--- config.mk ---
export PLATFORM = ihp-sg13g2
export DESIGN_NAME = div
export DESIGN_NICKNAME = d
export VERILOG_FILES = /design/src/rtl/div.sv
export SDC_FILE = /design/constraint.sdc
export NUM_CORES = 1
export LEC_CHECK = 0
export ABC_CLOCK_PERIOD_IN_PS = 1400
export BUFFER_PORTS_ARGS = -buffer_cell sg13g2_buf_1
export CAP_MARGIN = 0
export CORE_MARGIN = 20
export CORE_UTILIZATION = 52
export CTS_CLUSTER_SIZE = 4
export DETAILED_ROUTE_END_ITERATION = 6
export GPL_ROUTABILITY_DRIVEN = 0
export PLACE_DENSITY = 0.89
export SYNTH_ARGS = -nofsm -noshare
export SYNTH_HDL_FRONTEND = slang
export SYNTH_SLANG_ARGS = --single-unit
--- constraint.sdc ---
create_clock -name clk -period 1.4 [get_ports clk]
set_clock_uncertainty 0.1 [all_clocks]
set_input_delay 0.28 -clock clk [delete_from_list [all_inputs] [get_ports clk]]
set_output_delay 0.28 -clock clk [all_outputs]
set_load 0.05 [all_outputs]
--- src/rtl/div.sv ---
// -----------------------------------------------------------------------------
// div : sequential restoring (shift-subtract) divider
//
// Divides a 2N-bit dividend by an N-bit divisor, producing one quotient bit
// per clock. Quotient and remainder share the working register ra:
// {partial remainder, dividend/quotient}.
//
// Ports
//   clk   in   1    rising-edge clock
//   rst   in   1    asynchronous reset, active-high
//   ld    in   1    load/start strobe (accepted in IDLE or DONE)
//   a     in   2N   dividend
//   b     in   N    divisor
//   ra    out  2N   working register {rem[2N-1:N], quo[N-1:0]}
//   rb    out  N    latched divisor
//   q     out  N    quotient  (ra[N-1:0]),  valid while done=1
//   r     out  N    remainder (ra[2N-1:N]), valid while done=1
//   busy  out  1    high while the shift-subtract loop runs
//   done  out  1    high while results are held, until the next accepted ld
//   ovf   out  1    quotient would not fit N bits
//   dz    out  1    divide by zero
// -----------------------------------------------------------------------------
module div #(
  parameter int unsigned N = 4
) (
  input  logic           clk,
  input  logic           rst,
  input  logic           ld,
  input  logic [2*N-1:0] a,
  input  logic [N-1:0]   b,
  output logic [2*N-1:0] ra,
  output logic [N-1:0]   rb,
  output logic [N-1:0]   q,
  output logic [N-1:0]   r,
  output logic           busy,
  output logic           done,
  output logic           ovf,
  output logic           dz
);

  localparam int unsigned W2 = 2 * N;
  localparam int unsigned CW = $clog2(N + 1);

  localparam logic [1:0] IDLE = 2'd0;
  localparam logic [1:0] RUN  = 2'd1;
  localparam logic [1:0] DONE = 2'd2;

  logic [1:0]    state, state_nxt;
  logic [CW-1:0] cnt, cnt_nxt;
  logic [W2-1:0] ra_nxt;
  logic [N-1:0]  rb_nxt;
  logic          ovf_nxt, dz_nxt;

  // Upper N+1 bits of ra shifted left by one: the trial minuend for this step.
  logic [N:0]    h;
  // Only the low N bits of h - rb are ever kept; while running, the partial
  // remainder is below rb, so the true difference always fits N bits.
  logic [N-1:0]  diff;

  assign h    = ra[W2-1:N-1];
  assign diff = h[N-1:0] - rb;

  assign q = ra[N-1:0];
  assign r = ra[W2-1:N];

  // State and datapath registers.
  always_ff @(posedge clk or posedge rst) begin
    if (rst) begin
      state <= IDLE;
      cnt   <= '0;
      ra    <= '0;
      rb    <= '0;
      ovf   <= 1'b0;
      dz    <= 1'b0;
      busy  <= 1'b0;
      done  <= 1'b0;
    end else begin
      state <= state_nxt;
      cnt   <= cnt_nxt;
      ra    <= ra_nxt;
      rb    <= rb_nxt;
      ovf   <= ovf_nxt;
      dz    <= dz_nxt;
      busy  <= (state_nxt == RUN);
      done  <= (state_nxt == DONE);
    end
  end

  // Next-state and datapath update.
  always_comb begin
    state_nxt = state;
    cnt_nxt   = cnt;
    ra_nxt    = ra;
    rb_nxt    = rb;
    ovf_nxt   = ovf;
    dz_nxt    = dz;

    case (state)
      IDLE, DONE: begin
        if (ld) begin
          rb_nxt  = b;
          ra_nxt  = a;
          ovf_nxt = 1'b0;
          dz_nxt  = 1'b0;
          if (b == '0) begin
            dz_nxt    = 1'b1;
            ra_nxt    = '0;
            state_nxt = DONE;
          end else if (a[W2-1:N] >= b) begin
            // High half already >= divisor: quotient needs more than N bits.
            ovf_nxt   = 1'b1;
            ra_nxt    = '0;
            state_nxt = DONE;
          end else begin
            cnt_nxt   = CW'(N);
            state_nxt = RUN;
          end
        end
      end

      RUN: begin
        // Shift left; subtract and set the new quotient bit when it fits.
        if (h >= {1'b0, rb}) begin
          ra_nxt = {diff, ra[N-2:0], 1'b1};
        end else begin
          ra_nxt = {ra[W2-2:0], 1'b0};
        end
        cnt_nxt = cnt - CW'(1);
        if (cnt == CW'(1)) begin
          state_nxt = DONE;
        end
      end

      default: begin
        state_nxt = IDLE;
      end
    endcase
  end

endmodule

* After elaboration in Yosys (flattened, before gate mapping)
Index checks and enable logic that the tools add are counted.
W data, S select, Z words.
** Cells by class
- Reduce and logical (&&, ||, !) cells :: 7
- Equality and inequality tests :: 8
- Order comparisons :: 2
- Add/subtract/negate cells :: 2
- Multiplexer cells :: 17
** Operator list (count)
- $mux W8 :: 4
- $pmux W8 S2 :: 1
- $mux W3 :: 3
- $mux W2 :: 4
- $ne A2 B2 Y1 const B :: 3
- $pmux W3 S2 :: 1
- $ge A5 B4 Y1 :: 1
- $eq A2 B1 Y1 const B :: 2
- $eq A2 B2 Y1 const B :: 2
- $ge A4 B4 Y1 :: 1
- $logic_not A4 Y1 :: 1
- $pmux W2 S2 :: 1
- $reduce_and A2 Y1 :: 2
- $reduce_and A4 Y1 :: 1
- $sub A4 B4 Y4 :: 1
- $eq A3 B1 Y1 const B :: 1
- $mux W1 :: 3
- $sub A3 B1 Y3 const B :: 1
- $logic_not A2 Y1 :: 1
- $reduce_bool A2 Y1 :: 1
- $reduce_or A2 Y1 :: 1
** Storage, ports and cells
- Logic and storage cells :: 44
- Register bits :: 21

* Depth between registers and ports, before layout
Gate-level depths: netlist (run 1).
- Depth in word-level cells :: 6
- Mapped depth :: 6
- Depth with buffers taken out :: 5

* Worst setup path before layout (run 1)
No wires, ideal clock.
- Kind :: register -> register
- Start :: register rb[0]
- End :: register ra[5]
- Library setup time :: 130 ps
- Path slack :: 80 ps
- Buffers on the path :: 0
- Cell stages (with the launch flop) :: 6
- Arrival time :: 1090 ps
- Clock period less this slack :: 1320 ps
- Cells stage by stage :: dfrbpq_1 > nor2b_1 > a221oi_1 > a22oi_1 > mux2_1 > nor3_1
** On the way
- Longest elaborated chain between the ends :: 3
- Elaborated cells between the ends (all ways) :: 4
- Those cells by class :: add/sub (1); order compare (1); mux (2)
** Ends and longest elaborated chain
- start, declared :: RTL line 32 : output logic [N-1:0] rb,
- start signal, assigned :: RTL line 81 : rb <= rb_nxt;
- $sub A4 B4 Y4 or $ge A5 B4 Y1 (tied branches) :: RTL line 61, 123
- $mux W8 * :: RTL line 123 : if (h >= {1'b0, rb}) begin
- $pmux W8 S2 * :: RTL line 98 : case (state)
- end signal, assigned :: RTL line 80 : ra <= ra_nxt;
- end, declared :: RTL line 31 : output logic [2*N-1:0] ra,
Mark *: on every way between the ends. The rest lies on a longest branch, timed or not.
A chain may end at the register's enable or synchronous reset.

* Worst setup path after layout (run 1)
- Start :: register rb[0]
- End :: register ra[0]
** On the way
- Longest elaborated chain between the ends :: 3
** Ends and longest elaborated chain (RTL line)
- $ge A5 B4 Y1 :: 123
- $mux W8 :: 123
- $pmux W8 S2 :: 98
No other way between the ends.

==> flow_metrics.env, run 1 <==
export IMPL_stdcell_count=203
export IMPL_dr_wl_metal4_um=349
export IMPL_multiInputGateArea_mm2=0.00113
export IMPL_drtIter0Drc=175
export IMPL_cts_root_buf="buf_2"
export IMPL_ir_drop_uv=7800
export IMPL_drv_fanout=0
export IMPL_hold_violations=0
export IMPL_diodes=0
export IMPL_ant_nets=0
export IMPL_final_cell_mix="buf_1 (50), dfrbpq_1 (19), o21ai_1 (17), inv_1 (13), nand2_1 (12)"
export IMPL_top_layer="Metal4"
export IMPL_critPathTopFamily="compound AO/OA/AOI/OAI gates"
export IMPL_leakage_nw=95.1
export IMPL_worstMarginPinSlew_ps=308
export IMPL_hpwlAfterDp_um=4210
export IMPL_clock_path_buffers=2
export IMPL_period_minus_slack_ps=1250
export IMPL_finalMaxSlewViolations=0
export IMPL_crit_cells=6
export IMPL_initial_utilization_pct=56.7
export IMPL_pin_count=39
export IMPL_grt_max_degree=9
export IMPL_wire_per_inst_um=25.2
export IMPL_drtPass1Iterations=4
export IMPL_cts_setup_buffers=0
export IMPL_synth_cell_area_mm2=0.00222
export IMPL_max_freq_ghz=0.803
export IMPL_cts_sinks=19
export IMPL_antenna_found_initial=0
export IMPL_final_util_pct=65.3
export IMPL_area_growth_synth_to_final_pct=15.1
export IMPL_synth_warnings=1
export IMPL_fillCellCount=219
export IMPL_power_density_mw_per_mm2=1160
export IMPL_die_area_mm2=0.0111
export IMPL_h_tree_depth=2
export IMPL_power_total_mw=2.96
export IMPL_synth_seq_cells=19
export IMPL_endpoint_kind="flop"
export IMPL_status="finished, final reports clean"
export IMPL_ctsHoldBuffers=0
export IMPL_via_per_inst=6.19
export IMPL_crit_chain="nor2b_1 > a221oi_1 > a22oi_1 > buf_1 > o21ai_1 > a21o_1"
export IMPL_path_buf_inv=1
export IMPL_clk_latency_ps=200
export IMPL_drive_above_1_share_pct=4.93
export IMPL_cts_buffers_inserted=5
export IMPL_clk_pin_slew_worst_paths_ps=60
export IMPL_max_cap_violations=0
export IMPL_min_path_cells=3
export IMPL_rows=16
export IMPL_crit_type="reg2reg"
export IMPL_ff_latch_area_um2=931
export IMPL_cp_arrival_ps=1240
export IMPL_timing_final_crit_share_pct=89.0
export IMPL_setup_viol=0
export IMPL_reg2reg_depth=6
export IMPL_die_w_um=105
export IMPL_port_buffers=38
export IMPL_final_common_cell="buf_1"
export IMPL_synth_avg_cell_area_um2=14.1
export IMPL_grt_pass1_vias=1267
export IMPL_synth_nets=173
export IMPL_slew_headroom_pct=87.7
export IMPL_gr_total_overflow=0
export IMPL_grt_use_total_pct=6.82
export IMPL_die_y_um=105
export IMPL_synth_cells=158
export IMPL_core_area_mm2=0.00392
export IMPL_metal3_length_um=1930
export IMPL_ys_seq_area_share_pct=41.9
export IMPL_r2r_slack_ps=150
export IMPL_n_tap_cell=0
export IMPL_drc=0
export IMPL_cpMaxStageDelayCell="dfrbpq_1"
export IMPL_grt_pass1_wl_um=8080
export IMPL_hold_ws_ps=149
export IMPL_ys_types=24
export IMPL_totalWireLength_um=5120
export IMPL_post_place_cells=197
export IMPL_cts_tree="done"
export IMPL_start_kind="flop"
export IMPL_vias=1256
export IMPL_wl_metal2_um=2830
export IMPL_cpPeakStageDelay_ps=270
export IMPL_hold_class="in2reg"
export IMPL_grt_setup_unrepaired="no"
export IMPL_nNetsFinal=219
export IMPL_cp_max_fo=7
export IMPL_critical_path_required_ps=1390
export IMPL_fin_setup_tns_ps=0
export IMPL_cts_resized=0
## per-stage QoR
step                      area, um2  worst slack [ps]
after floorplan                2220              79.9
after detailed placement       2510              40.5
after global placement         2510              87.2
after CTS                      2560               150
final                          2560               155
after global routing           2560              50.8
## layer usage
metal | vias up | track usage (%)
Metal3 | 45 | 8.63
Metal5 | - | 0
Metal1 | 642 | -
Metal4 | 0 | 1.12
Metal2 | 569 | 19.1
## state kept, by name (all words and copies together) (netlist names)
register and flops:
done 1, state 1, ovf 1, cnt 3, rb 4, ra 8
dz 1
## power breakdown
part | switching (mW) | total [mW] | internal (mW)
Combinational | 1.03 | 1.54 | 0.503
Clock | 0.120 | 0.194 | 0.0732
Sequential | 0.164 | 1.23 | 1.06
Total | 1.32 | 2.96 | 1.64
## worst paths after layout
check,from,end
setup / recovery,rb[0]$_DFFE_PP0P_,ra[0]$_DFFE_PP0P_
hold / removal,a[2],ra[2]$_DFFE_PP0P_
setup reg to reg,rb[0]$_DFFE_PP0P_,ra[0]$_DFFE_PP0P_
hold reg to reg,ovf$_DFFE_PP0P_,ovf$_DFFE_PP0P_
max in group asynchronous,rst,ra[5]$_DFFE_PP0P_
min in group asynchronous,rst,state[0]$_DFF_PP0_
## worst min-delay path, cell delays in order
cell	delay, ps
buf_1	50
inv_1	30
o21ai_1	50
## cell type report
type                    count  share of cell area (%)
clock buffers               5                    1.77
clock inverters             1                   0.213
inverters                  12                    2.55
multi-input cells         114                    44.2
flip-flops and latches     19                    36.4
repair buffers             52                    14.9
## synth_stat cells
cell	n	share of area (%)
a21o_1	3	1.7
a21oi_1	8	3.3
a221oi_1	2	1.3
a22oi_1	9	4.4
and2_1	3	1.2
buf_1	12	3.9
buf_2	1	0.41
dfrbpq_1	19	42
inv_1	12	2.9
mux2_1	6	4.9
mux2_2	1	0.90
nand2_1	12	3.9
nand2_2	1	0.49
nand2b_1	10	4.1
nand3_1	4	1.6
nand4_1	3	1.5
nor2_1	10	3.3
nor2b_1	8	3.3
nor2b_2	1	0.57
nor3_1	8	3.3
nor4_1	3	1.5
o21ai_1	17	6.9
or2_1	2	0.82
xnor2_1	3	2.0
## cells by family after synthesis
family / count (synthesis) / synth area share, %
buffers and inverters: 25 / 7.27
flip-flops: 19 / 41.9
AO/OA/AOI/OAI: 39 / 17.6
AND/OR/NAND/NOR: 65 / 25.5
XOR/XNOR: 3 / 1.96
multiplexers: 7 / 5.80
Note: power is estimated with default switching activity, not from simulation.
==> inputs of run 2 (changes only) <==
Settings changed: CAP_MARGIN 0 to not set, MAX_ROUTING_LAYER set to Metal4.
==> flow_metrics.env, run 2 (synthesis results as in run 1) <==
export IMPL_port_buffers=38
export IMPL_cts_sinks=19
export IMPL_h_tree_depth=2
export IMPL_ctsHoldBuffers=0
export IMPL_final_cell_mix="buf_1 (50), dfrbpq_1 (19), o21ai_1 (17), inv_1 (13), nand2_1 (12)"
export IMPL_clk_latency_ps=190
export IMPL_hold_violations=0
export IMPL_die_y_um=105
export IMPL_drtPass1Iterations=4
export IMPL_core_area_mm2=0.00392
export IMPL_cts_setup_buffers=0
export IMPL_start_kind="flop"
export IMPL_grt_setup_unrepaired="no"
export IMPL_finalMaxSlewViolations=0
export IMPL_die_w_um=105
export IMPL_grt_use_total_pct=9.55
export IMPL_cts_tree="done"
export IMPL_timing_final_crit_share_pct=89.1
export IMPL_grt_busiest_layer="Metal2"
export IMPL_ant_nets=0
export IMPL_drtIter0Drc=155
export IMPL_antenna_found_initial=0
export IMPL_critPathTopFamily="compound AO/OA/AOI/OAI gates"
export IMPL_final_common_cell="buf_1"
export IMPL_grt_pass1_vias=1263
export IMPL_wire_per_inst_um=25.2
export IMPL_crit_chain="nor2b_1 > a221oi_1 > a22oi_1 > buf_1 > o21ai_1 > a21o_1"
export IMPL_max_freq_ghz=0.802
export IMPL_via_per_inst=6.21
export IMPL_power_density_mw_per_mm2=1150
export IMPL_metal4_usage_pct=1.12
export IMPL_clock_path_buffers=2
export IMPL_endpoint_kind="flop"
export IMPL_cts_root_buf="buf_2"
export IMPL_crit_type="reg2reg"
export IMPL_cts_buffers_inserted=5
export IMPL_area_growth_synth_to_final_pct=15.1
export IMPL_initial_utilization_pct=56.7
export IMPL_drc=0
export IMPL_grtUsagemetal3_pct=8.63
export IMPL_period_minus_slack_ps=1250
export IMPL_leakage_nw=95.1
export IMPL_max_cap_violations=0
export IMPL_largest_reg_flops=8
export IMPL_vias=1261
export IMPL_fillCellCount=219
export IMPL_cpPeakStageDelay_ps=270
export IMPL_grt_max_degree=9
export IMPL_fin_setup_tns_ps=0
export IMPL_grt_pass1_wl_um=8120
export IMPL_drv_fanout=0
export IMPL_diodes=0
export IMPL_clk_pin_slew_worst_paths_ps=60
export IMPL_worstMarginPinSlew_ps=307
export IMPL_pin_count=39
export IMPL_rows=16
export IMPL_regMostFlops="ra"
export IMPL_cpMaxStageDelayCell="dfrbpq_1"
export IMPL_setup_viol=0
export IMPL_ir_drop_uv=7750
export IMPL_drive_above_1_share_pct=4.93
export IMPL_critical_path_required_ps=1390
export IMPL_cts_resized=0
export IMPL_reg_largest_list="ra (8), rb (4), cnt (3)"
export IMPL_status="finished, final reports clean"
export IMPL_gr_total_overflow=0
export IMPL_cp_max_fo=7
export IMPL_nNetsFinal=219
export IMPL_cp_arrival_ps=1240
export IMPL_slew_headroom_pct=87.7
export IMPL_hold_ws_ps=151
export IMPL_grt_use_metal2_pct=19.2
export IMPL_die_area_mm2=0.0111
export IMPL_totalWireLength_um=5120
export IMPL_path_buf_inv=1
export IMPL_n_tap_cell=0
export IMPL_hpwlAfterDp_um=4210
export IMPL_hold_class="in2reg"
-- run 2: cell counts in the layout (fill, tap and decap cells not counted) --
No cell type changed its count.
-- run 2: worst paths after layout --
kind                            slack, ps  cells past startpoint                 end         startpoint
max in group asynchronous             630                      3  cnt[1]$_DFFE_PP0P_                rst
min in group asynchronous             290                      2  cnt[2]$_DFFE_PP0P_                rst
worst max register to register        150                      6   ra[0]$_DFFE_PP0P_  rb[0]$_DFFE_PP0P_
worst min register to register        220                      1     ovf$_DFFE_PP0P_    ovf$_DFFE_PP0P_
worst min-delay path                  150                      3   ra[1]$_DFFE_PP0P_               a[1]
worst max-delay path                  150                      6   ra[0]$_DFFE_PP0P_  rb[0]$_DFFE_PP0P_
-- run 2: where the power goes --
part	internal (mW)	switching, mW
Clock	0.0731	0.117
Combinational	0.503	1.04
Sequential	1.06	0.162
-- run 2: metal layers --
layer | wire length [um] | vias up
Metal5 | 0 | -
Metal4 | 367 | 0
Metal3 | 1900 | 56
Metal2 | 2860 | 564
Metal1 | - | 641
-- run 2: cell type report --
class | count | area, um2 | area share (%)
multi-input cells | 114 | 1130 | 44.2
flip-flops and latches | 19 | 931 | 36.4
clock inverters | 1 | 5.44 | 0.213
repair buffers | 52 | 381 | 14.9
inverters | 12 | 65.3 | 2.55
clock buffers | 5 | 45.4 | 1.77
-- run 2: per-stage QoR --
| step | total power [mW] | cell area [um2] | util (%) | setup slack (ps) | instances |
|---|---|---|---|---|---|
| after floorplan | 2.39 | 2220 | - | 79.9 | 158 |
| after global placement | 2.70 | 2510 | 64.0 | 87.2 | 197 |
| after detailed placement | 2.78 | 2510 | 64.0 | 40.5 | 197 |
| after CTS | 2.97 | 2560 | 65.3 | 150 | 203 |
| after global routing | 3.14 | 2560 | 65.3 | 50.8 | 203 |
| final | 2.95 | 2560 | 65.3 | 153 | 203 |
-- run 2: worst min-delay path, delay by kind of cell --
kind | cells | cell delay [ps]
buf+inv | 2 | 80
compound gates | 1 | 50
